This run uses the ASAP7 PDK with modified .lib files. The gates' delay, capacitance and power values were changed, so the results differ from those of the original ASAP7. The other PDK files (.lef, .gds, wire RC) are unchanged.

$ cat config.mk
export PLATFORM = asap7
export DESIGN_NAME = shift_op_sequencer
export DESIGN_NICKNAME = d
export VERILOG_FILES = /design/src/rtl/shift_op_sequencer.sv
export SDC_FILE = /design/constraint.sdc
export NUM_CORES = 1
export LEC_CHECK = 0
export BC_NLDM_LIB_FILES = /design/modified/asap7sc7p5t_AO_RVT_FF_nldm_211120.lib /design/modified/asap7sc7p5t_INVBUF_RVT_FF_nldm_220122.lib /design/modified/asap7sc7p5t_OA_RVT_FF_nldm_211120.lib /design/modified/asap7sc7p5t_SIMPLE_RVT_FF_nldm_211120.lib /design/modified/asap7sc7p5t_SEQ_RVT_FF_nldm_220123.lib
export BUFFER_PORTS_ARGS = -buffer_cell BUFx2_ASAP7_75t_R
export CAP_MARGIN = 20
export CELL_PAD_IN_SITES_DETAIL_PLACEMENT = 0
export CELL_PAD_IN_SITES_GLOBAL_PLACEMENT = 1
export CORE_MARGIN = 2
export CORE_UTILIZATION = 40
export CORNER = BC
export CTS_CLUSTER_SIZE = 12
export DETAILED_ROUTE_END_ITERATION = 8
export GPL_ROUTABILITY_DRIVEN = 0
export PLACE_DENSITY = 0.82
export SLEW_MARGIN = 20
export SYNTH_ARGS = -nofsm -noshare
export SYNTH_HDL_FRONTEND = slang
export SYNTH_SLANG_ARGS = --single-unit
$ cat constraint.sdc
# times in ps, capacitances in fF
create_clock -name clk -period 765 [get_ports clk]
set_input_delay 114.75 -clock clk [delete_from_list [all_inputs] [get_ports clk]]
set_output_delay 114.75 -clock clk [all_outputs]
set_load 2 [all_outputs]
$ cat src/rtl/shift_op_sequencer.sv
// Multi-cycle load/execute/capture controller around a combinational shifter.
// Optional result flags: define SHIFT_RESULT_FLAGS_EN.
module shift_op_sequencer #(
    parameter int EXEC_CYCLES = 1
) (
    input  logic        clk,
    input  logic        clr,
    input  logic        start,
    input  logic [2:0]  op,
    input  logic        abort,
    input  logic [31:0] bus_in,
    input  logic        bus_valid,
    output logic        bus_ready,
    output logic [31:0] sh_a,
    output logic [31:0] sh_b,
    output logic        SHR,
    output logic        SHRA,
    output logic        SHL,
    output logic        ROR,
    output logic        ROL,
    input  logic [31:0] sh_c,
    output logic [31:0] z_out,
    output logic        busy,
    output logic        done,
    output logic        err,
    output logic        z_zero,
    output logic        z_neg
);

    typedef enum logic [2:0] {
        S_IDLE,
        S_LOAD_A,
        S_LOAD_B,
        S_EXEC,
        S_DONE
    } state_t;

    localparam logic [3:0] CNT_LAST = 4'(EXEC_CYCLES - 1);

    state_t      state_q, state_d;
    logic [2:0]  op_q, op_d;
    logic [3:0]  cnt_q, cnt_d;
    logic [31:0] a_q, a_d;
    logic [31:0] b_q, b_d;
    logic [31:0] z_q, z_d;
    logic        err_q, err_d;
    logic        cap;
    logic        exec;

    always_comb begin
        state_d = state_q;
        op_d    = op_q;
        cnt_d   = '0;
        a_d     = a_q;
        b_d     = b_q;
        z_d     = z_q;
        err_d   = 1'b0;
        cap     = 1'b0;
        unique case (state_q)
            S_IDLE: begin
                if (start) begin
                    if (op <= 3'd4) begin
                        op_d    = op;
                        state_d = S_LOAD_A;
                    end else begin
                        err_d = 1'b1;
                    end
                end
            end
            S_LOAD_A: begin
                if (abort) begin
                    state_d = S_IDLE;
                end else if (bus_valid) begin
                    a_d     = bus_in;
                    state_d = S_LOAD_B;
                end
            end
            S_LOAD_B: begin
                if (abort) begin
                    state_d = S_IDLE;
                end else if (bus_valid) begin
                    b_d     = bus_in;
                    state_d = S_EXEC;
                end
            end
            S_EXEC: begin
                if (abort) begin
                    state_d = S_IDLE;
                end else if (cnt_q == CNT_LAST) begin
                    cap     = 1'b1;
                    z_d     = sh_c;
                    state_d = S_DONE;
                end else begin
                    cnt_d = cnt_q + 4'd1;
                end
            end
            S_DONE: begin
                state_d = S_IDLE;
            end
            default: begin
                state_d = S_IDLE;
            end
        endcase
    end

    always_ff @(posedge clk or posedge clr) begin
        if (clr) begin
            state_q <= S_IDLE;
            op_q    <= '0;
            cnt_q   <= '0;
            a_q     <= '0;
            b_q     <= '0;
            z_q     <= '0;
            err_q   <= 1'b0;
        end else begin
            state_q <= state_d;
            op_q    <= op_d;
            cnt_q   <= cnt_d;
            a_q     <= a_d;
            b_q     <= b_d;
            z_q     <= z_d;
            err_q   <= err_d;
        end
    end

    assign exec      = (state_q == S_EXEC);
    assign SHR       = exec && (op_q == 3'd0);
    assign SHRA      = exec && (op_q == 3'd1);
    assign SHL       = exec && (op_q == 3'd2);
    assign ROR       = exec && (op_q == 3'd3);
    assign ROL       = exec && (op_q == 3'd4);
    assign bus_ready = (state_q == S_LOAD_A) || (state_q == S_LOAD_B);
    assign busy      = (state_q != S_IDLE);
    assign done      = (state_q == S_DONE);
    assign err       = err_q;
    assign sh_a      = a_q;
    assign sh_b      = b_q;
    assign z_out     = z_q;

`ifdef SHIFT_RESULT_FLAGS_EN
    logic zz_q, zz_d;
    logic zn_q, zn_d;

    always_comb begin
        zz_d = zz_q;
        zn_d = zn_q;
        if (cap) begin
            zz_d = (sh_c == 32'd0);
            zn_d = sh_c[31];
        end
    end

    always_ff @(posedge clk or posedge clr) begin
        if (clr) begin
            zz_q <= 1'b0;
            zn_q <= 1'b0;
        end else begin
            zz_q <= zz_d;
            zn_q <= zn_d;
        end
    end

    assign z_zero = zz_q;
    assign z_neg  = zn_q;
`else
    assign z_zero = 1'b0;
    assign z_neg  = 1'b0;
`endif

endmodule

$ cat asap7_excerpts/config.mk
# Some lines of asap7/config.mk
# The design's config.mk overrides what is set with ?=.
export DONT_USE_CELLS          = *x1p*_ASAP7* *xp*_ASAP7*
export DONT_USE_CELLS          += SDF* ICG*
export IO_PLACER_H             ?= M4
export IO_PLACER_V             ?= M5
export PLACE_DENSITY ?= 0.60
export MIN_ROUTING_LAYER       ?= M2
export MIN_CLK_ROUTING_LAYER   ?= M4
export MAX_ROUTING_LAYER       ?= M7
$ cat asap7_excerpts/tech.lef
# Some lines of asap7/lef/asap7_tech_1x_201209.lef
LAYER M1
  TYPE ROUTING ;
  DIRECTION VERTICAL ;
  PITCH 0.036 ;
  WIDTH 0.018 ;
END M1
LAYER M2
  TYPE ROUTING ;
  DIRECTION HORIZONTAL ;
  WIDTH 0.018 ;
  PITCH 0.045 0.036 ;
END M2
LAYER M3
  TYPE ROUTING ;
  DIRECTION VERTICAL ;
  PITCH 0.036 ;
  WIDTH 0.018 ;
END M3
LAYER M4
  TYPE ROUTING ;
  DIRECTION HORIZONTAL ;
  PITCH 0.048 ;
  WIDTH 0.024 ;
END M4
LAYER M5
  TYPE ROUTING ;
  DIRECTION VERTICAL ;
  PITCH 0.048 ;
  WIDTH 0.024 ;
END M5
LAYER M6
  TYPE ROUTING ;
  DIRECTION HORIZONTAL ;
  PITCH 0.064 ;
  WIDTH 0.032 ;
END M6
LAYER M7
  TYPE ROUTING ;
  DIRECTION VERTICAL ;
  PITCH 0.064 ;
  WIDTH 0.032 ;
  TYPE ROUTING ;
  DIRECTION VERTICAL ;
END M7
# Some lines of asap7/lef/asap7sc7p5t_28_R_1x_220121a.lef
SITE asap7sc7p5t
  CLASS CORE ;
  SIZE 0.054 BY 0.270 ;
END asap7sc7p5t
$ cat asap7_excerpts/setRC.tcl
# Some lines of asap7/setRC.tcl
# kohm/um and fF/um, for estimates until the routed wires are extracted.
set_layer_rc -layer M2 -resistance 4.62311E-02 -capacitance 1.84542E-01
set_layer_rc -layer M3 -resistance 3.63251E-02 -capacitance 1.53955E-01
set_layer_rc -layer M4 -resistance 2.03083E-02 -capacitance 1.89434E-01
set_layer_rc -layer M5 -resistance 1.93005E-02 -capacitance 1.71593E-01
set_layer_rc -layer M6 -resistance 1.18619E-02 -capacitance 1.76146E-01
set_layer_rc -layer M7 -resistance 1.25311E-02 -capacitance 1.47030E-01
set_wire_rc -signal -resistance 3.23151E-02 -capacitance 1.73323E-01
set_wire_rc -clock -resistance 5.13971E-02 -capacitance 1.44549E-01
$ cat asap7_excerpts/modified/cells.lib
/* modified .lib (not the original values) */
/* An excerpt, not the whole library; the values are the modified ones that the flow read. It holds,
   for a selection of cell families, the type with the most instances after synthesis of run 1. Some
   cells of the worst setup path after layout of run 1 are included. Some of that path's arcs have
   their delay table, with only the index points near the path's slews and loads. The other tables
   are samples, cut to their first index points. All files have the units and conditions of the
   first. Everything else is left out. */
/* /design/modified/asap7sc7p5t_AO_RVT_FF_nldm_211120.lib (modified) */
library (asap7sc7p5t_AO_RVT_FF_nldm_211120) {
  delay_model : table_lookup;
  capacitive_load_unit (1,ff);
  leakage_power_unit : "1pW";
  time_unit : "1ps";
  voltage_unit : "1V";
  nom_voltage : 0.77;
  lu_table_template (delay_template_7x7_x1) {
    variable_1 : input_net_transition;
    variable_2 : total_output_net_capacitance;
  }
  cell (AO21x1_ASAP7_75t_R) {
    area : 0.08748;
    leakage_power () {
      value : 56.5904;
    }
    pin (Y) {
      direction : output;
      function : "(A1 * A2) + (B)";
      timing () {
        related_pin : "A1";
        timing_sense : positive_unate;
        timing_type : combinational;
        cell_rise (delay_template_7x7_x1) {
          index_1 ("5, 10");
          index_2 ("0.72, 1.44");
          values ( \
            "10.0905, 11.952", \
            "10.809, 12.6735" \
          );
        }
      }
    }
    pin (A1) {
      direction : input;
      capacitance : 0.75641;
    }
    pin (A2) {
      direction : input;
      capacitance : 0.773691;
    }
    pin (B) {
      direction : input;
      capacitance : 0.774045;
    }
  }
}
/* /design/modified/asap7sc7p5t_INVBUF_RVT_FF_nldm_220122.lib (modified) */
library (asap7sc7p5t_INVBUF_RVT_FF_nldm_211120) {
  lu_table_template (delay_template_7x7_x1) {
    variable_1 : input_net_transition;
    variable_2 : total_output_net_capacitance;
  }
  cell (BUFx2_ASAP7_75t_R) {
    area : 0.0729;
    leakage_power () {
      value : 64.3642;
    }
    pin (Y) {
      direction : output;
      function : "A";
      timing () {
        related_pin : "A";
        timing_sense : positive_unate;
        timing_type : combinational;
        cell_rise (delay_template_7x7_x1) {
          index_1 ("10, 20");
          index_2 ("1.44, 2.88");
          values ( \
            "14.95, 17.3492", \
            "17.792, 20.1762" \
          );
        }
      }
    }
    pin (A) {
      direction : input;
      capacitance : 0.507797;
    }
  }
  cell (INVx1_ASAP7_75t_R) {
    area : 0.04374;
    leakage_power () {
      value : 17.6127;
    }
    pin (Y) {
      direction : output;
      function : "!A";
      timing () {
        related_pin : "A";
        timing_sense : negative_unate;
        timing_type : combinational;
        cell_rise (delay_template_7x7_x1) {
          index_1 ("5, 10");
          index_2 ("0.72, 1.44, 2.88");
          values ( \
            "4.7877, 6.60815, 10.1729", \
            "6.15016, 8.15834, 11.707" \
          );
        }
      }
    }
    pin (A) {
      direction : input;
      capacitance : 0.594833;
    }
  }
}
/* /design/modified/asap7sc7p5t_OA_RVT_FF_nldm_211120.lib (modified) */
library (asap7sc7p5t_OA_RVT_FF_nldm_211120) {
  lu_table_template (delay_template_7x7_x1) {
    variable_1 : input_net_transition;
    variable_2 : total_output_net_capacitance;
  }
  power_lut_template (power_template_7x7_x1) {
    variable_1 : input_transition_time;
    variable_2 : total_output_net_capacitance;
  }
  cell (OA21x2_ASAP7_75t_R) {
    area : 0.10206;
    leakage_power () {
      value : 78.1394;
    }
    pin (Y) {
      direction : output;
      function : "(A1 * B) + (A2 * B)";
      timing () {
        related_pin : "A1";
        timing_sense : positive_unate;
        timing_type : combinational;
        cell_rise (delay_template_7x7_x1) {
          index_1 ("5, 10, 20");
          index_2 ("1.44, 2.88, 5.76");
          values ( \
            "17.6737, 20.5333, 25.4315", \
            "19.3252, 22.1854, 27.0798", \
            "22.4914, 25.3222, 30.2066" \
          );
        }
      }
      internal_power () {
        related_pin : "B";
        when : "(!A1 * A2)";
        rise_power (power_template_7x7_x1) {
          index_1 ("5, 10, 20");
          index_2 ("1.44, 2.88");
          values ( \
            "0.24321, 0.254465", \
            "0.236601, 0.24711", \
            "0.231274, 0.238794" \
          );
        }
      }
    }
    pin (A1) {
      direction : input;
      capacitance : 0.581256;
    }
    pin (A2) {
      direction : input;
      capacitance : 0.609581;
    }
    pin (B) {
      direction : input;
      capacitance : 0.598142;
    }
  }
}
/* /design/modified/asap7sc7p5t_SIMPLE_RVT_FF_nldm_211120.lib (modified) */
library (asap7sc7p5t_SIMPLE_RVT_FF_nldm_250407) {
  lu_table_template (delay_template_7x7) {
    variable_1 : input_net_transition;
    variable_2 : total_output_net_capacitance;
  }
  power_lut_template (power_template_7x7) {
    variable_1 : input_transition_time;
    variable_2 : total_output_net_capacitance;
  }
  cell (AND2x2_ASAP7_75t_R) {
    area : 0.08748;
    pin (Y) {
      direction : output;
      function : "(A * B)";
      timing () {
        related_pin : "B";
        timing_sense : positive_unate;
        timing_type : combinational;
        cell_rise (delay_template_7x7) {
          index_1 ("10, 20, 40");
          index_2 ("1.44, 2.88");
          values ( \
            "18.4085, 21.2841", \
            "21.4751, 24.3492", \
            "25.53, 28.4622" \
          );
        }
      }
    }
    pin (A) {
      direction : input;
      capacitance : 0.463732;
    }
    pin (B) {
      direction : input;
      capacitance : 0.473149;
    }
  }
  cell (AND4x1_ASAP7_75t_R) {
    area : 0.10206;
    cell_leakage_power : 30.4245;
    leakage_power () {
      value : 30.4245;
    }
    pin (Y) {
      direction : output;
      function : "(A * B * C * D)";
      timing () {
        related_pin : "D";
        timing_sense : positive_unate;
        timing_type : combinational;
        cell_rise (delay_template_7x7) {
          index_1 ("10, 20");
          index_2 ("0.72, 1.44, 2.88");
          values ( \
            "25.4582, 28.7753, 34.3367", \
            "26.6544, 29.971, 35.5281" \
          );
        }
      }
    }
    pin (A) {
      direction : input;
      capacitance : 0.539224;
    }
    pin (B) {
      direction : input;
      capacitance : 0.503364;
    }
    pin (C) {
      direction : input;
      capacitance : 0.501931;
    }
    pin (D) {
      direction : input;
      capacitance : 0.516646;
    }
  }
  cell (NAND2x1_ASAP7_75t_R) {
    area : 0.08748;
    cell_leakage_power : 39.4323;
    leakage_power () {
      value : 39.4323;
    }
    pin (Y) {
      direction : output;
      function : "(!A) + (!B)";
      timing () {
        related_pin : "A";
        timing_sense : negative_unate;
        timing_type : combinational;
        cell_rise (delay_template_7x7) {
          index_1 ("5, 10, 20");
          index_2 ("0.72, 1.44, 2.88");
          values ( \
            "9.15083, 11.5135, 16.1062", \
            "11.0849, 13.4617, 18.0856", \
            "14.5073, 17.3353, 22.1415" \
          );
        }
      }
      internal_power () {
        related_pin : "B";
        rise_power (power_template_7x7) {
          index_1 ("5, 10, 20");
          index_2 ("0.72, 1.44");
          values ( \
            "0.3082, 0.336963", \
            "0.281097, 0.306051", \
            "0.271515, 0.286444" \
          );
        }
      }
    }
    pin (A) {
      direction : input;
      capacitance : 0.884764;
    }
    pin (B) {
      direction : input;
      capacitance : 0.886051;
    }
  }
  cell (NOR2x2_ASAP7_75t_R) {
    area : 0.1458;
    cell_leakage_power : 59.6364;
    leakage_power () {
      value : 59.6364;
    }
    pin (Y) {
      direction : output;
      function : "(!A * !B)";
      timing () {
        related_pin : "A";
        timing_sense : negative_unate;
        timing_type : combinational;
        cell_rise (delay_template_7x7) {
          index_1 ("40, 80, 160");
          index_2 ("1.44, 2.88");
          values ( \
            "11.8994, 14.8921", \
            "14.423, 18.4062", \
            "17.3302, 22.655" \
          );
        }
      }
    }
    pin (A) {
      direction : input;
      capacitance : 2.44564;
    }
    pin (B) {
      direction : input;
      capacitance : 2.58283;
    }
  }
  cell (OR2x2_ASAP7_75t_R) {
    area : 0.08748;
    cell_leakage_power : 66.2154;
    leakage_power () {
      value : 66.2154;
    }
    pin (Y) {
      direction : output;
      function : "(A) + (B)";
      timing () {
        related_pin : "A";
        timing_sense : positive_unate;
        timing_type : combinational;
        cell_rise (delay_template_7x7) {
          index_1 ("5, 10, 20");
          index_2 ("1.44, 2.88, 5.76");
          values ( \
            "11.1413, 12.9784, 16.2171", \
            "12.3586, 14.191, 17.4357", \
            "14.653, 16.4853, 19.7214" \
          );
        }
      }
    }
    pin (A) {
      direction : input;
      capacitance : 0.48226;
    }
    pin (B) {
      direction : input;
      capacitance : 0.480515;
    }
  }
  cell (TIEHIx1_ASAP7_75t_R) {
    area : 0.04374;
    cell_leakage_power : 0.501611;
    leakage_power () {
      value : 0.501611;
    }
    pin (H) {
      direction : output;
      function : "1";
    }
  }
  cell (XOR2x2_ASAP7_75t_R) {
    area : 0.16038;
    cell_leakage_power : 108.827;
    leakage_power () {
      value : 108.827;
    }
    pin (Y) {
      direction : output;
      function : "(A * !B) + (!A * B)";
      timing () {
        related_pin : "A";
        timing_sense : non_unate;
        timing_type : combinational;
        cell_rise (delay_template_7x7) {
          index_1 ("5, 10");
          index_2 ("1.44, 2.88, 5.76");
          values ( \
            "19.4808, 21.6611, 25.3725", \
            "20.7183, 22.902, 26.6127" \
          );
        }
      }
    }
    pin (A) {
      direction : input;
      capacitance : 0.955993;
    }
    pin (B) {
      direction : input;
      capacitance : 1.03847;
    }
  }
}
/* /design/modified/asap7sc7p5t_SEQ_RVT_FF_nldm_220123.lib (modified) */
library (asap7sc7p5t_SEQ_RVT_FF_nldm_220123) {
  lu_table_template (delay_template_7x7) {
    variable_1 : input_net_transition;
    variable_2 : total_output_net_capacitance;
  }
  power_lut_template (passive_power_template_7x1) {
    variable_1 : input_transition_time;
  }
  cell (DFFASRHQNx1_ASAP7_75t_R) {
    area : 0.37908;
    leakage_power () {
      value : 76.2684;
    }
    pin (QN) {
      direction : output;
      function : "IQN";
      timing () {
        related_pin : "CLK";
        timing_sense : non_unate;
        timing_type : rising_edge;
        cell_fall (delay_template_7x7) {
          index_1 ("20, 40");
          index_2 ("2.88, 5.76, 11.52");
          values ( \
            "48.5441, 57.6935, 72.4494", \
            "52.4749, 61.6316, 76.3965" \
          );
        }
      }
    }
    pin (CLK) {
      direction : input;
      capacitance : 0.578625;
      internal_power () {
        when : "(!D * !RESETN * !SETN * !QN)";
        rise_power (passive_power_template_7x1) {
          index_1 ("5, 10, 20");
          values ( \
            "0.38802, 0.382406, 0.376968" \
          );
        }
      }
    }
    pin (D) {
      direction : input;
      capacitance : 0.716943;
    }
    pin (RESETN) {
      direction : input;
      capacitance : 0.923345;
    }
    pin (SETN) {
      direction : input;
      capacitance : 1.33913;
    }
    ff (IQN,IQNN) {
      clear : "!SETN";
      clocked_on : "CLK";
      next_state : "!D";
      preset : "!RESETN";
    }
  }
}
# results with the modified .lib
Use of the excerpt's cells after synthesis of run 1
{"cell": "INVx1", "n": 109, "area_um2": 4.768}
{"cell": "DFFASRHQNx1", "n": 107, "area_um2": 40.562}
{"cell": "OA21x2", "n": 99, "area_um2": 10.104}
{"cell": "NAND2x1", "n": 65, "area_um2": 5.686}
{"cell": "OR2x2", "n": 32, "area_um2": 2.799}
{"cell": "BUFx2", "n": 11, "area_um2": 0.802}
{"cell": "AND4x1", "n": 7, "area_um2": 0.714}
{"cell": "AO21x1", "n": 6, "area_um2": 0.525}
{"cell": "AND2x2", "n": 5, "area_um2": 0.437}
{"cell": "XOR2x2", "n": 3, "area_um2": 0.481}
{"cell": "NOR2x2", "n": 1, "area_um2": 0.146}
{"cell": "TIEHIx1", "n": 1, "area_um2": 0.044}
{"cell": "other types (17)", "n": 33, "area_um2": 3.645}
{"cell": "all cells", "n": 479, "area_um2": 70.713}

Cell delays on the worst setup path of the routed design of run 1
With extracted wires. A load is pins plus wire; the timer also models wire resistance, so a delay can differ from the table's value at that load.
{"block": "layout_path_start", "kind": "reg2out", "launch_clock_arrival_ps": 51.7}
{"cell": "DFFASRHQNx1", "arc": "CLK->QN", "edges": "rise->fall", "wire_delay_in_ps": 0.0, "in_slew_ps": 25.3, "fanout": 9, "load_cap_fF": 8.77, "cell_delay_ps": 65.3}
{"cell": "NOR2x2", "arc": "A->Y", "edges": "fall->rise", "wire_delay_in_ps": 2.2, "in_slew_ps": 56.1, "fanout": 2, "load_cap_fF": 1.47, "cell_delay_ps": 13.0}
{"cell": "AND2x2", "arc": "B->Y", "edges": "rise->rise", "wire_delay_in_ps": 0.1, "in_slew_ps": 16.9, "fanout": 5, "load_cap_fF": 2.88, "cell_delay_ps": 23.3}
{"cell": "AND4x1", "arc": "D->Y", "edges": "rise->rise", "wire_delay_in_ps": 0.2, "in_slew_ps": 15.3, "fanout": 1, "load_cap_fF": 0.62, "cell_delay_ps": 25.6}
{"cell": "BUFx2", "arc": "A->Y", "edges": "rise->rise", "wire_delay_in_ps": 0.1, "in_slew_ps": 11.2, "fanout": 1, "load_cap_fF": 2.45, "cell_delay_ps": 16.8}
{"block": "layout_capture", "t_arrival_ps": 198.6, "t_required_ps": 650.2, "slack_ps": 451.7}

# results with the modified .lib
==> impl_results.md, run 1 <==
* Clock share of power at 0.111
* Cts repair resizes at 0
* Routed wl M3 at 702 um
* Top_reg_cell synth: DFFASRHQNx1
* Worst setup SP type: flip-flop
* Mapped Area at 70.7 sq um
* CTS H-tree lvls at 3
* Multi-input gate area at 22.9 sq um
* DR vias/cell at 5.92
* IO buf count at 176
* Combinational Power Share at 0.453
* Die area at 299 sq um
* Fin util at 0.533
* DR WL/cell at 2.00 um
* Avg Cell Area, Syn at 0.148 sq um
* P_int at 728 uW
* Max-cap violation count at 0
* Fmax at 3.19 GHz
* Residual DRC count at 0
* Ratio of cells with drive above 1 in the final layout at 0.450
* RSZ-0062 raised after global routing: no
* Remaining antenna violation count at 0
* Final setup TNS at 0 ps
* Final hold slack at 45.5 ps
* Final worst path period share at 0.410
* WP data required at 650 ps
* Core box area at 171 sq um
* Clk buf depth at 2
* Worst path bufs/invs at 1
* CTS root buf: BUFx4
* Final hold violation count at 0
* Register bit total from synthesis at 107
* Hold buffer count at CTS at 0
* Routed WL at 1710 um
* Largest net degree at the start of global routing at 65
* Chip width at 17.3 um
* Critical path cell sequence: NOR2x2, AND2x2, AND4x1, BUFx2
* CP Class: reg -> out
* Cell leakage power at 0.0249 uW
* CP peak stage delay at 65 ps
* Routed vias at 5041
* P&R area growth vs syn at 29.2%
* HP Class: reg -> reg
* Routed M4 length at 261 um
* Most frequent cells in the layout: BUFx2 (176), INVx1 (108), DFFASRHQNx1 (107), TIEHIx1 (107), OA21x2 (99)
* Yosys warns at 1
* Post-CTS setup repair buffer count at 0
* Outcome: finished clean
* Cells after Synth at 479
* CTS Sinks at 107
* Reg power frac at 0.436
* P_sw at 352 uW
* Vias in the first global route at 4665
* Power per Cell Area at 11800 mW/mm^2
* CP max stage cell: DFFASRHQNx1
* Worst slew pin tran at 198 ps
* Critical path capture point type: primary output
* Skew-Pair Late Insertion Delay at 52 ps
* Slew Limit Fails at 0
* Final setup viols at 0
* Worst path arrival time at 199 ps
* Switching share of power at 0.326
* Total Routing Usage GR at 0.0684
* GRT overflow at 0
* Boundary pin count at 179
* Die height at 17.3 um
* Most common cell after layout, fill and taps aside: BUFx2
* CTS tree: done
* Synth async-reset ratio at 1.00
* Final net count at 823
* Peak supply drop at 2.12 mV
* CP top delay family: flip-flops
* 1st-iter DRT viols at 86
* Number of distinct library cells after synthesis at 29
* WL M2 at 649 um
* Worst Path Max Fanout at 9
* Diode count at 0
* R2r setup slk at 498 ps
* Initial Util at 0.412
* Detail Placement HPWL at 1300 um
* Reg area at 40.6 sq um
* First-pass DRT Iterations at 3
* # fillers at 935
* TritonCTS Buffers at 9
* Seq/Total Area, Yosys at 0.574
* Max_slew headroom at 0.383
* Core Rows at 48
* Clk slew on worst S/H paths at 26 ps
* First-pass GRT wire length at 2610 um
* Final min period at 313 ps
* Worst Clk Skew at 3.41 ps
==> cell families (layout without fill, tap and decap cells) <==
| group | after synthesis | after routing | synth area share |
|---|---|---|---|
| flip-flops | 107 | 107 | 0.574 |
| other | 2 | 109 | 0.00124 |
| AND/OR/NAND/NOR | 121 | 121 | 0.156 |
| buffers and inverters | 135 | 305 | 0.101 |
| XOR/XNOR | 3 | 3 | 0.00680 |
| AO/OA/AOI/OAI | 111 | 111 | 0.161 |
==> final cells by class <==
cell class / instances / share of cell area
Clock buffer: 10 / 0.0148
Clock inverter: 6 / 0.0105
Multi-Input combinational cell: 235 / 0.251
Tap cell: 96 / 0.0307
Inverter: 110 / 0.0532
Tie cell: 109 / 0.0522
Sequential cell: 107 / 0.444
Timing Repair Buffer: 179 / 0.143
==> worst paths after layout <==
| path | from | end | cells past startpoint |
|---|---|---|---|
| setup / recovery | state_q[0]$_DFFE_PP0P_ | ROL | 4 |
| hold / removal | op_q[2]$_DFFE_PP0P_ | op_q[2]$_DFFE_PP0P_ | 1 |
| setup reg to reg | state_q[0]$_DFFE_PP0P_ | z_out[13]$_DFFE_PP0P_ | 6 |
| hold reg to reg | op_q[2]$_DFFE_PP0P_ | op_q[2]$_DFFE_PP0P_ | 1 |
| max in group asynchronous | clr | sh_b[12]$_DFFE_PP0P_ | 3 |
| min in group asynchronous | clr | z_out[23]$_DFFE_PP0P_ | 2 |
==> power groups by stage <==
stage               sequential [uW]  combinational (uW)  clock [uW]
floorplan                       470                 379           0
global placement                478                 490           0
detailed placement              480                 495           0
CTS                             472                 497         123
global route                    477                 518         127
finish                          471                 490         120
==> sequential cells by signal (all words and copies together) (netlist names) <==
signal   cells
err          1
z_out       32
op_q         3
cnt_q        4
sh_a        32
sh_b        32
state_q      3
==> worst reg2reg max path: stages (launching register included) <==
cell	delay (ps)
DFFASRHQNx1	65
NOR2x2	18
AND3x4	30
NAND2x2	46
INVx3	52
OR2x2	38
OA21x2	14
==> per-layer routing <==
metal / track usage / vias up / part of all wire
M1: - / 1882 / -
M2: 0.148 / 2695 / 0.38
M3: 0.117 / 366 / 0.41
M4: 0.0508 / 98 / 0.15
M5: 0.0248 / 0 / 0.054
M6: 0 / 0 / 0
M7: 0 / - / 0
==> Yosys cell counts (all sizes together) (2+ instances only) <==
cell type,number,area share
OA21,99,0.14
AO21,6,0.0074
OR5,2,0.0033
INV,110,0.068
AND4,7,0.010
BUF,25,0.032
AND2,5,0.0062
NAND2,66,0.082
AND3,5,0.0078
OAI21,2,0.0033
OR2,32,0.040
XOR2,3,0.0068
DFFASRHQN,107,0.57
==> metrics by stage <==
| step | worst slack, ps | area [sq um] | instances | power, uW |
|---|---|---|---|---|
| floorplan | 437 | 75.4 | 586 | 849 |
| global placement | 447 | 89.0 | 836 | 968 |
| detailed placement | 442 | 89.0 | 836 | 975 |
| CTS | 449 | 91.3 | 852 | 1090 |
| global route | 442 | 91.3 | 852 | 1120 |
| finish | 452 | 91.3 | 852 | 1080 |
(Power assumes the default switching activity.)
==> run 2, diff against run 1 <==
--- a/config.mk
+++ b/config.mk
@@ -11,12 +11,12 @@
 export CELL_PAD_IN_SITES_DETAIL_PLACEMENT = 0
 export CELL_PAD_IN_SITES_GLOBAL_PLACEMENT = 1
 export CORE_MARGIN = 2
-export CORE_UTILIZATION = 40
+export CORE_UTILIZATION = 37
 export CORNER = BC
 export CTS_CLUSTER_SIZE = 12
 export DETAILED_ROUTE_END_ITERATION = 8
 export GPL_ROUTABILITY_DRIVEN = 0
-export PLACE_DENSITY = 0.82
+export PLACE_DENSITY = 0.79
 export SLEW_MARGIN = 20
 export SYNTH_ARGS = -nofsm -noshare
 export SYNTH_HDL_FRONTEND = slang
==> constraint.sdc (replaced) <==
# times in ps, capacitances in fF
create_clock -name clk -period 280 [get_ports clk]
set_input_delay 42 -clock clk [delete_from_list [all_inputs] [get_ports clk]]
set_output_delay 42 -clock clk [all_outputs]
set_load 2 [all_outputs]
# results with the modified .lib
==> run 2 against run 1 <==
Effect of this change: non-clock buffer count rose by 6; total power rose to 2.8 times the previous value; clock power rose to 2.9 times the previous value; clock-buffer cell count grew 1; via count decreased by 0.48%; critical endpoint is now ROR.
==> impl_results.md, run 2 (synthesized netlist as in run 1, its figures left out) <==
* Initial Util at 0.380 (-0.0320)
* Final setup viols at 0 (unchanged)
* GRT overflow at 0 (unchanged)
* CP max stage cell: DFFASRHQNx1
* Total Power at 2970 uW (+180%)
* Fin util at 0.495 (-0.0381)
* Worst setup SP type: flip-flop
* Max-cap violation count at 0 (unchanged)
* CTS H-tree lvls at 3 (unchanged)
* Worst Clk Skew at 3.63 ps (+0.229 ps)
* WP data required at 238 ps (-412 ps)
* CTS root buf: BUFx4
* Area after DPL at 89.7 sq um (+0.82%)
* RSZ-0062 raised after global routing: no
* Boundary pin count at 179 (unchanged)
* First-pass DRT Iterations at 4 (+1)
* Worst Path Max Fanout at 9 (unchanged)
* Clk slew on worst S/H paths at 27 ps (about the same)
* CTS Sinks at 107 (unchanged)
* Worst slew pin tran at 148 ps (-49.3 ps)
* Final worst slack at 40.1 ps (-412 ps)
* HP Class: in -> reg
* Cell leakage power at 0.0257 uW (+3.3%)
* Most common cell after layout, fill and taps aside: BUFx2
* Total Routing Usage GR at 0.0629 (-0.00548)
* Critical path cell sequence: NOR2x2, AND2x2, AND4x1, BUFx2
* Diode count at 0 (unchanged)
* Most frequent cells in the layout: BUFx2 (177), INVx1 (109), DFFASRHQNx1 (107), TIEHIx1 (107), OA21x2 (99)
* Final min period at 240 ps
* Final hold violation count at 0 (unchanged)
* Clk buf depth at 2 (unchanged)
* Max_slew headroom at 0.537 (+0.154)
* Fmax at 4.17 GHz
* Routed WL at 1680 um (-1.9%)
* Ratio of cells with drive above 1 in the final layout at 0.453 (+0.00302)
* Worst path arrival time at 198 ps (about the same)
* Final worst path period share at 0.857
* Die height at 17.8 um (+3.1%)
* Core box area at 186 sq um (+8.4%)
* Slew Limit Fails at 0 (unchanged)
* Skew-Pair Late Insertion Delay at 51 ps (about the same)
* Largest net degree at the start of global routing at 65 (unchanged)
* CP Class: reg -> out
* Outcome: finished clean
* Remaining antenna violation count at 0 (unchanged)
* Peak supply drop at 5.59 mV (+160%)
* Final instance area at 91.9 sq um (+0.67%)
* TritonCTS Buffers at 9 (unchanged)
* Vias in the first global route at 4723 (+1.2%)
* Pre-CTS setup slack at 79.1 ps (-363 ps)
* DR vias/cell at 5.82 (-1.6%)
* Die area at 318 sq um (+6.2%)
* DR WL/cell at 1.94 um (-3.0%)
* Final setup TNS at 0 ps (unchanged)
* CTS tree: done
* Chip width at 17.8 um (+3.1%)
* Detail Placement HPWL at 1290 um (-1.0%)
* IO buf count at 176 (unchanged)
* Core Rows at 50 (+4.2%)
* 1st-iter DRT viols at 61 (-29%)
* Final net count at 829 (+0.73%)
* P&R area growth vs syn at 30.0%
* CP peak stage delay at 65 ps (about the same)
* Residual DRC count at 0 (unchanged)
* Power per Cell Area at 32300 mW/mm^2 (+170%)
* First-pass GRT wire length at 2600 um (-0.69%)
* Routed vias at 5017 (-0.48%)
* Worst path bufs/invs at 1 (unchanged)
* Critical path capture point type: primary output
* CP top delay family: flip-flops
* Post-CTS setup repair buffer count at 0 (unchanged)
==> run 2: changes by cell type in the layout (fill, tap and decap cells not counted), sizes merged <==
cell     before  now
BUF         189  196
CKINVDC       2    0
INV         114  115
==> run 2: final timing paths <==
| path | endpoint | cells after the start | slack (ps) | from |
|---|---|---|---|---|
| setup / recovery | ROR | 4 | 40 | state_q[0]$_DFFE_PP0P_ |
| hold / removal | z_out[0]$_DFFE_PP0P_ | 2 | 4 | sh_c[0] |
| setup reg to reg | sh_a[12]$_DFFE_PP0P_ | 5 | 43 | state_q[1]$_DFFE_PP0P_ |
| hold reg to reg | op_q[2]$_DFFE_PP0P_ | 1 | 46 | op_q[2]$_DFFE_PP0P_ |
| max in group asynchronous | sh_b[8]$_DFFE_PP0P_ | 3 | 192 | clr |
| min in group asynchronous | cnt_q[2]$_DFF_PP0_ | 2 | 12 | clr |
==> run 2: layer usage <==
layer  global-route usage  vias up  wire length (um)
M4                 0.0454       87               240
M1                      -     1894                 -
M7                      0        -                 0
M5                 0.0251        0                91
M2                  0.136     2699               651
M3                  0.108      337               691
M6                      0        0                 0
==> run 2: where the power goes <==
part           switching (uW)  internal, uW  leakage [uW]
registers                 153          1130       0.00520
logic                     591           750        0.0192
clock network             210           140       0.00130
total                     953          2020        0.0257
==> run 2: timing repair <==
action,4_1_cts,5_1_grt
hold buffers,0,1
resized for setup,0,0
endpoints found under the hold margin,0,1
==> run 2: layout make-up <==
class                           count  area, sq um
Fill cell                         992         94.0
Multi-Input combinational cell    235         22.9
Tie cell                          109         4.77
Tap cell                          100         2.92
Inverter                          110         4.86
Clock inverter                      5        0.335
Timing Repair Buffer              185         13.8
Sequential cell                   107         40.6
Clock buffer                       11         1.79
==> run 2: per-stage QoR <==
stage / cells / hold WS, ps
2_1_floorplan: 586 / 42.2
3_3_place_gp: 845 / 44.3
3_5_place_dp: 845 / 44.9
4_1_cts: 861 / 0.729
5_1_grt: 862 / 0.462
6_report: 862 / 3.63
==> run 3, diff against run 2 <==
--- a/config.mk
+++ b/config.mk
@@ -11,12 +11,12 @@
 export CELL_PAD_IN_SITES_DETAIL_PLACEMENT = 0
 export CELL_PAD_IN_SITES_GLOBAL_PLACEMENT = 1
 export CORE_MARGIN = 2
-export CORE_UTILIZATION = 37
+export CORE_UTILIZATION = 40
 export CORNER = BC
 export CTS_CLUSTER_SIZE = 12
 export DETAILED_ROUTE_END_ITERATION = 8
 export GPL_ROUTABILITY_DRIVEN = 0
-export PLACE_DENSITY = 0.79
+export PLACE_DENSITY = 0.82
 export SLEW_MARGIN = 20
 export SYNTH_ARGS = -nofsm -noshare
 export SYNTH_HDL_FRONTEND = slang
==> constraint.sdc (replaced) <==
# times in ps, capacitances in fF
create_clock -name clk -period 270 [get_ports clk]
set_input_delay 40.5 -clock clk [delete_from_list [all_inputs] [get_ports clk]]
set_output_delay 40.5 -clock clk [all_outputs]
set_load 2 [all_outputs]
# results with the modified .lib
==> run 3 against run 2 <==
Effect of this change: sequential share of layout area down 2.3 points; largest cell class unchanged; sequential power up 4%; via count up 2.5%; clock power up 5%; final cell count up 5.5%; first-iteration DRC count up 130%; register-to-register slack better by 14 ps; critical path depth unchanged; critical endpoint is now ROL; clock skew up 1.2 ps.
==> impl_results.md, run 3 (synthesized netlist as in run 1, its figures left out) <==
* Worst path arrival time at 197 ps (about the same)
* Final min period at 238 ps
* WP data required at 230 ps (-8 ps)
* Die area at 299 sq um (-5.8%)
* GRT overflow at 0 (unchanged)
* P_sw at 1020 uW (+7.5%)
* Boundary pin count at 179 (unchanged)
* Slew Limit Fails at 0 (unchanged)
* Worst slew pin tran at 93.5 ps (-54.8 ps)
* Final worst path period share at 0.880
* CTS root buf: BUFx4
* Diode count at 0 (unchanged)
* Max-cap violation count at 0 (unchanged)
* DR WL/cell at 1.87 um (-3.8%)
* Launch point of the worst path: state_q[0]$_DFFE_PP0P_
* P&R area growth vs syn at 37.1%
* Post-CTS setup repair buffer count at 0 (unchanged)
* Die height at 17.3 um (-3.0%)
* Critical path cell sequence: NOR2x2, AND2x2, AND4x1, BUFx2
* Worst setup SP type: flip-flop
* Switching share of power at 0.329 (+0.00900)
* Skew-Pair Late Insertion Delay at 53 ps (+2 ps)
* Worst Clk Skew at 4.79 ps (+1.16 ps)
* IO buf count at 176 (unchanged)
* Most frequent cells in the layout: BUFx2 (225), INVx1 (108), DFFASRHQNx1 (107), TIEHIx1 (107), OA21x2 (99)
* Most common cell after layout, fill and taps aside: BUFx2
* Outcome: finished clean
* Clk buf depth at 2 (unchanged)
* Worst Path Max Fanout at 9 (unchanged)
* CP max stage cell: DFFASRHQNx1
* Routed WL at 1700 um (+1.4%)
* CP Class: reg -> out
* Initial Util at 0.412 (+0.0320)
* First-pass GRT wire length at 2620 um (+0.73%)
* Critical path capture point type: primary output
* Remaining antenna violation count at 0 (unchanged)
* Chip width at 17.3 um (-3.0%)
* Power per Cell Area at 32100 mW/mm^2 (-0.81%)
* Final instance area at 96.9 sq um (+5.4%)
* Routed vias at 5141 (+2.5%)
* Core box area at 171 sq um (-7.8%)
* Clock share of power at 0.118 (about the same)
* TritonCTS Buffers at 9 (unchanged)
* # fillers at 936 (-5.6%)
* Final hold violation count at 0 (unchanged)
* Final setup viols at 0 (unchanged)
* Placed Instances at 844 (-0.12%)
* Multi-input gate area at 22.9 sq um (unchanged)
* Core Rows at 48 (-4.0%)
* 1st-iter DRT viols at 138 (+130%)
* Worst r2r src: state_q[0]$_DFFE_PP0P_
* Hold Crit Start: bus_in[25]
* Final net count at 880 (+6.2%)
* Fin cells at 909 (+5.5%)
* HP Class: in -> reg
* Area after DPL at 90.0 sq um (+0.29%)
* Clk slew on worst S/H paths at 29 ps (+2 ps)
* P_int at 2080 uW (+3.2%)
* Largest net degree at the start of global routing at 41 (-37%)
* Reg area at 40.6 sq um (unchanged)
* CP peak stage delay at 65 ps (about the same)
* DR vias/cell at 5.66 (-2.8%)
* Worst path bufs/invs at 1 (unchanged)
* CP top delay family: flip-flops
* Ratio of cells with drive above 1 in the final layout at 0.488 (+0.0356)
* CTS tree: done
* CTS Sinks at 107 (unchanged)
* First-pass DRT Iterations at 3 (-1)
* Residual DRC count at 0 (unchanged)
* Cell leakage power at 0.0277 uW (+8.0%)
* CTS H-tree lvls at 3 (unchanged)
* Fmax at 4.21 GHz
* Vias in the first global route at 4769 (+0.97%)
* Final setup TNS at 0 ps (unchanged)
* Detail Placement HPWL at 1330 um (+3.1%)
* Total Routing Usage GR at 0.0675 (+0.00462)
* Reg power frac at 0.428 (-0.003)
* Max_slew headroom at 0.708 (+0.171)
* Peak supply drop at 6.25 mV (+12%)
* Combinational Power Share at 0.454 (+0.003)
* RSZ-0062 raised after global routing: no
[run 3: cell count changes in the layout (fill, tap and decap cells not counted), moves of 2 or more]
cell,change
BUFx2,+48
CKINVDCx5p33,+4
BUFx6f,+2
INVx2,-2
[run 3: routing by layer]
layer | share of wire | routed length, um | track usage
M2 | 0.38 | 649 | 0.144
M4 | 0.14 | 243 | 0.0473
M6 | 0 | 0 | 0
M3 | 0.42 | 717 | 0.117
M7 | 0 | 0 | 0
M5 | 0.052 | 88 | 0.0276
[run 3: final timing paths]
check                           depth (start not counted)  slack [ps]                     to
worst min-delay path                                    2           3   sh_b[25]$_DFFE_PP0P_
min in group asynchronous                               3          14   z_out[4]$_DFFE_PP0P_
max in group asynchronous                               4         179   sh_a[27]$_DFFE_PP0P_
worst min register to register                          1          46    op_q[2]$_DFFE_PP0P_
worst max-delay path                                    4          32                    ROL
worst max register to register                          5          58  z_out[11]$_DFFE_PP0P_
[run 3: metrics by stage]
step	hold slack, ps	utilization	setup slack [ps]	total power (uW)
2_1_floorplan	41.0	-	16.5	2410
3_3_place_gp	44.3	0.525	71.7	2750
3_5_place_dp	45.3	0.525	67.0	2760
4_1_cts	0.0213	0.547	28.7	3120
5_1_grt	0.183	0.565	22.8	3230
6_report	3.36	0.565	32.3	3110
[run 3: final cells by class]
type / instances / area share
sequential: 107 / 0.419
tie: 109 / 0.0492
tap: 96 / 0.0289
timing repair buffer: 236 / 0.182
multi-input combinational: 235 / 0.237
inverter: 110 / 0.0501
clock inverter: 6 / 0.0205
clock buffer: 10 / 0.0140
[run 3: repair_timing]
item	in CTS	in global routing
hold buffers	7	42
hold endpoints to repair	7	52
gates resized for setup	0	0
[run 3: power groups by stage]
stage | combinational [uW] | sequential, uW | clock, uW
CTS | 1420 | 1330 | 374
global route | 1490 | 1350 | 390
finish | 1410 | 1330 | 368
floorplan | 1070 | 1330 | 0
global placement | 1400 | 1350 | 0
detailed placement | 1410 | 1360 | 0
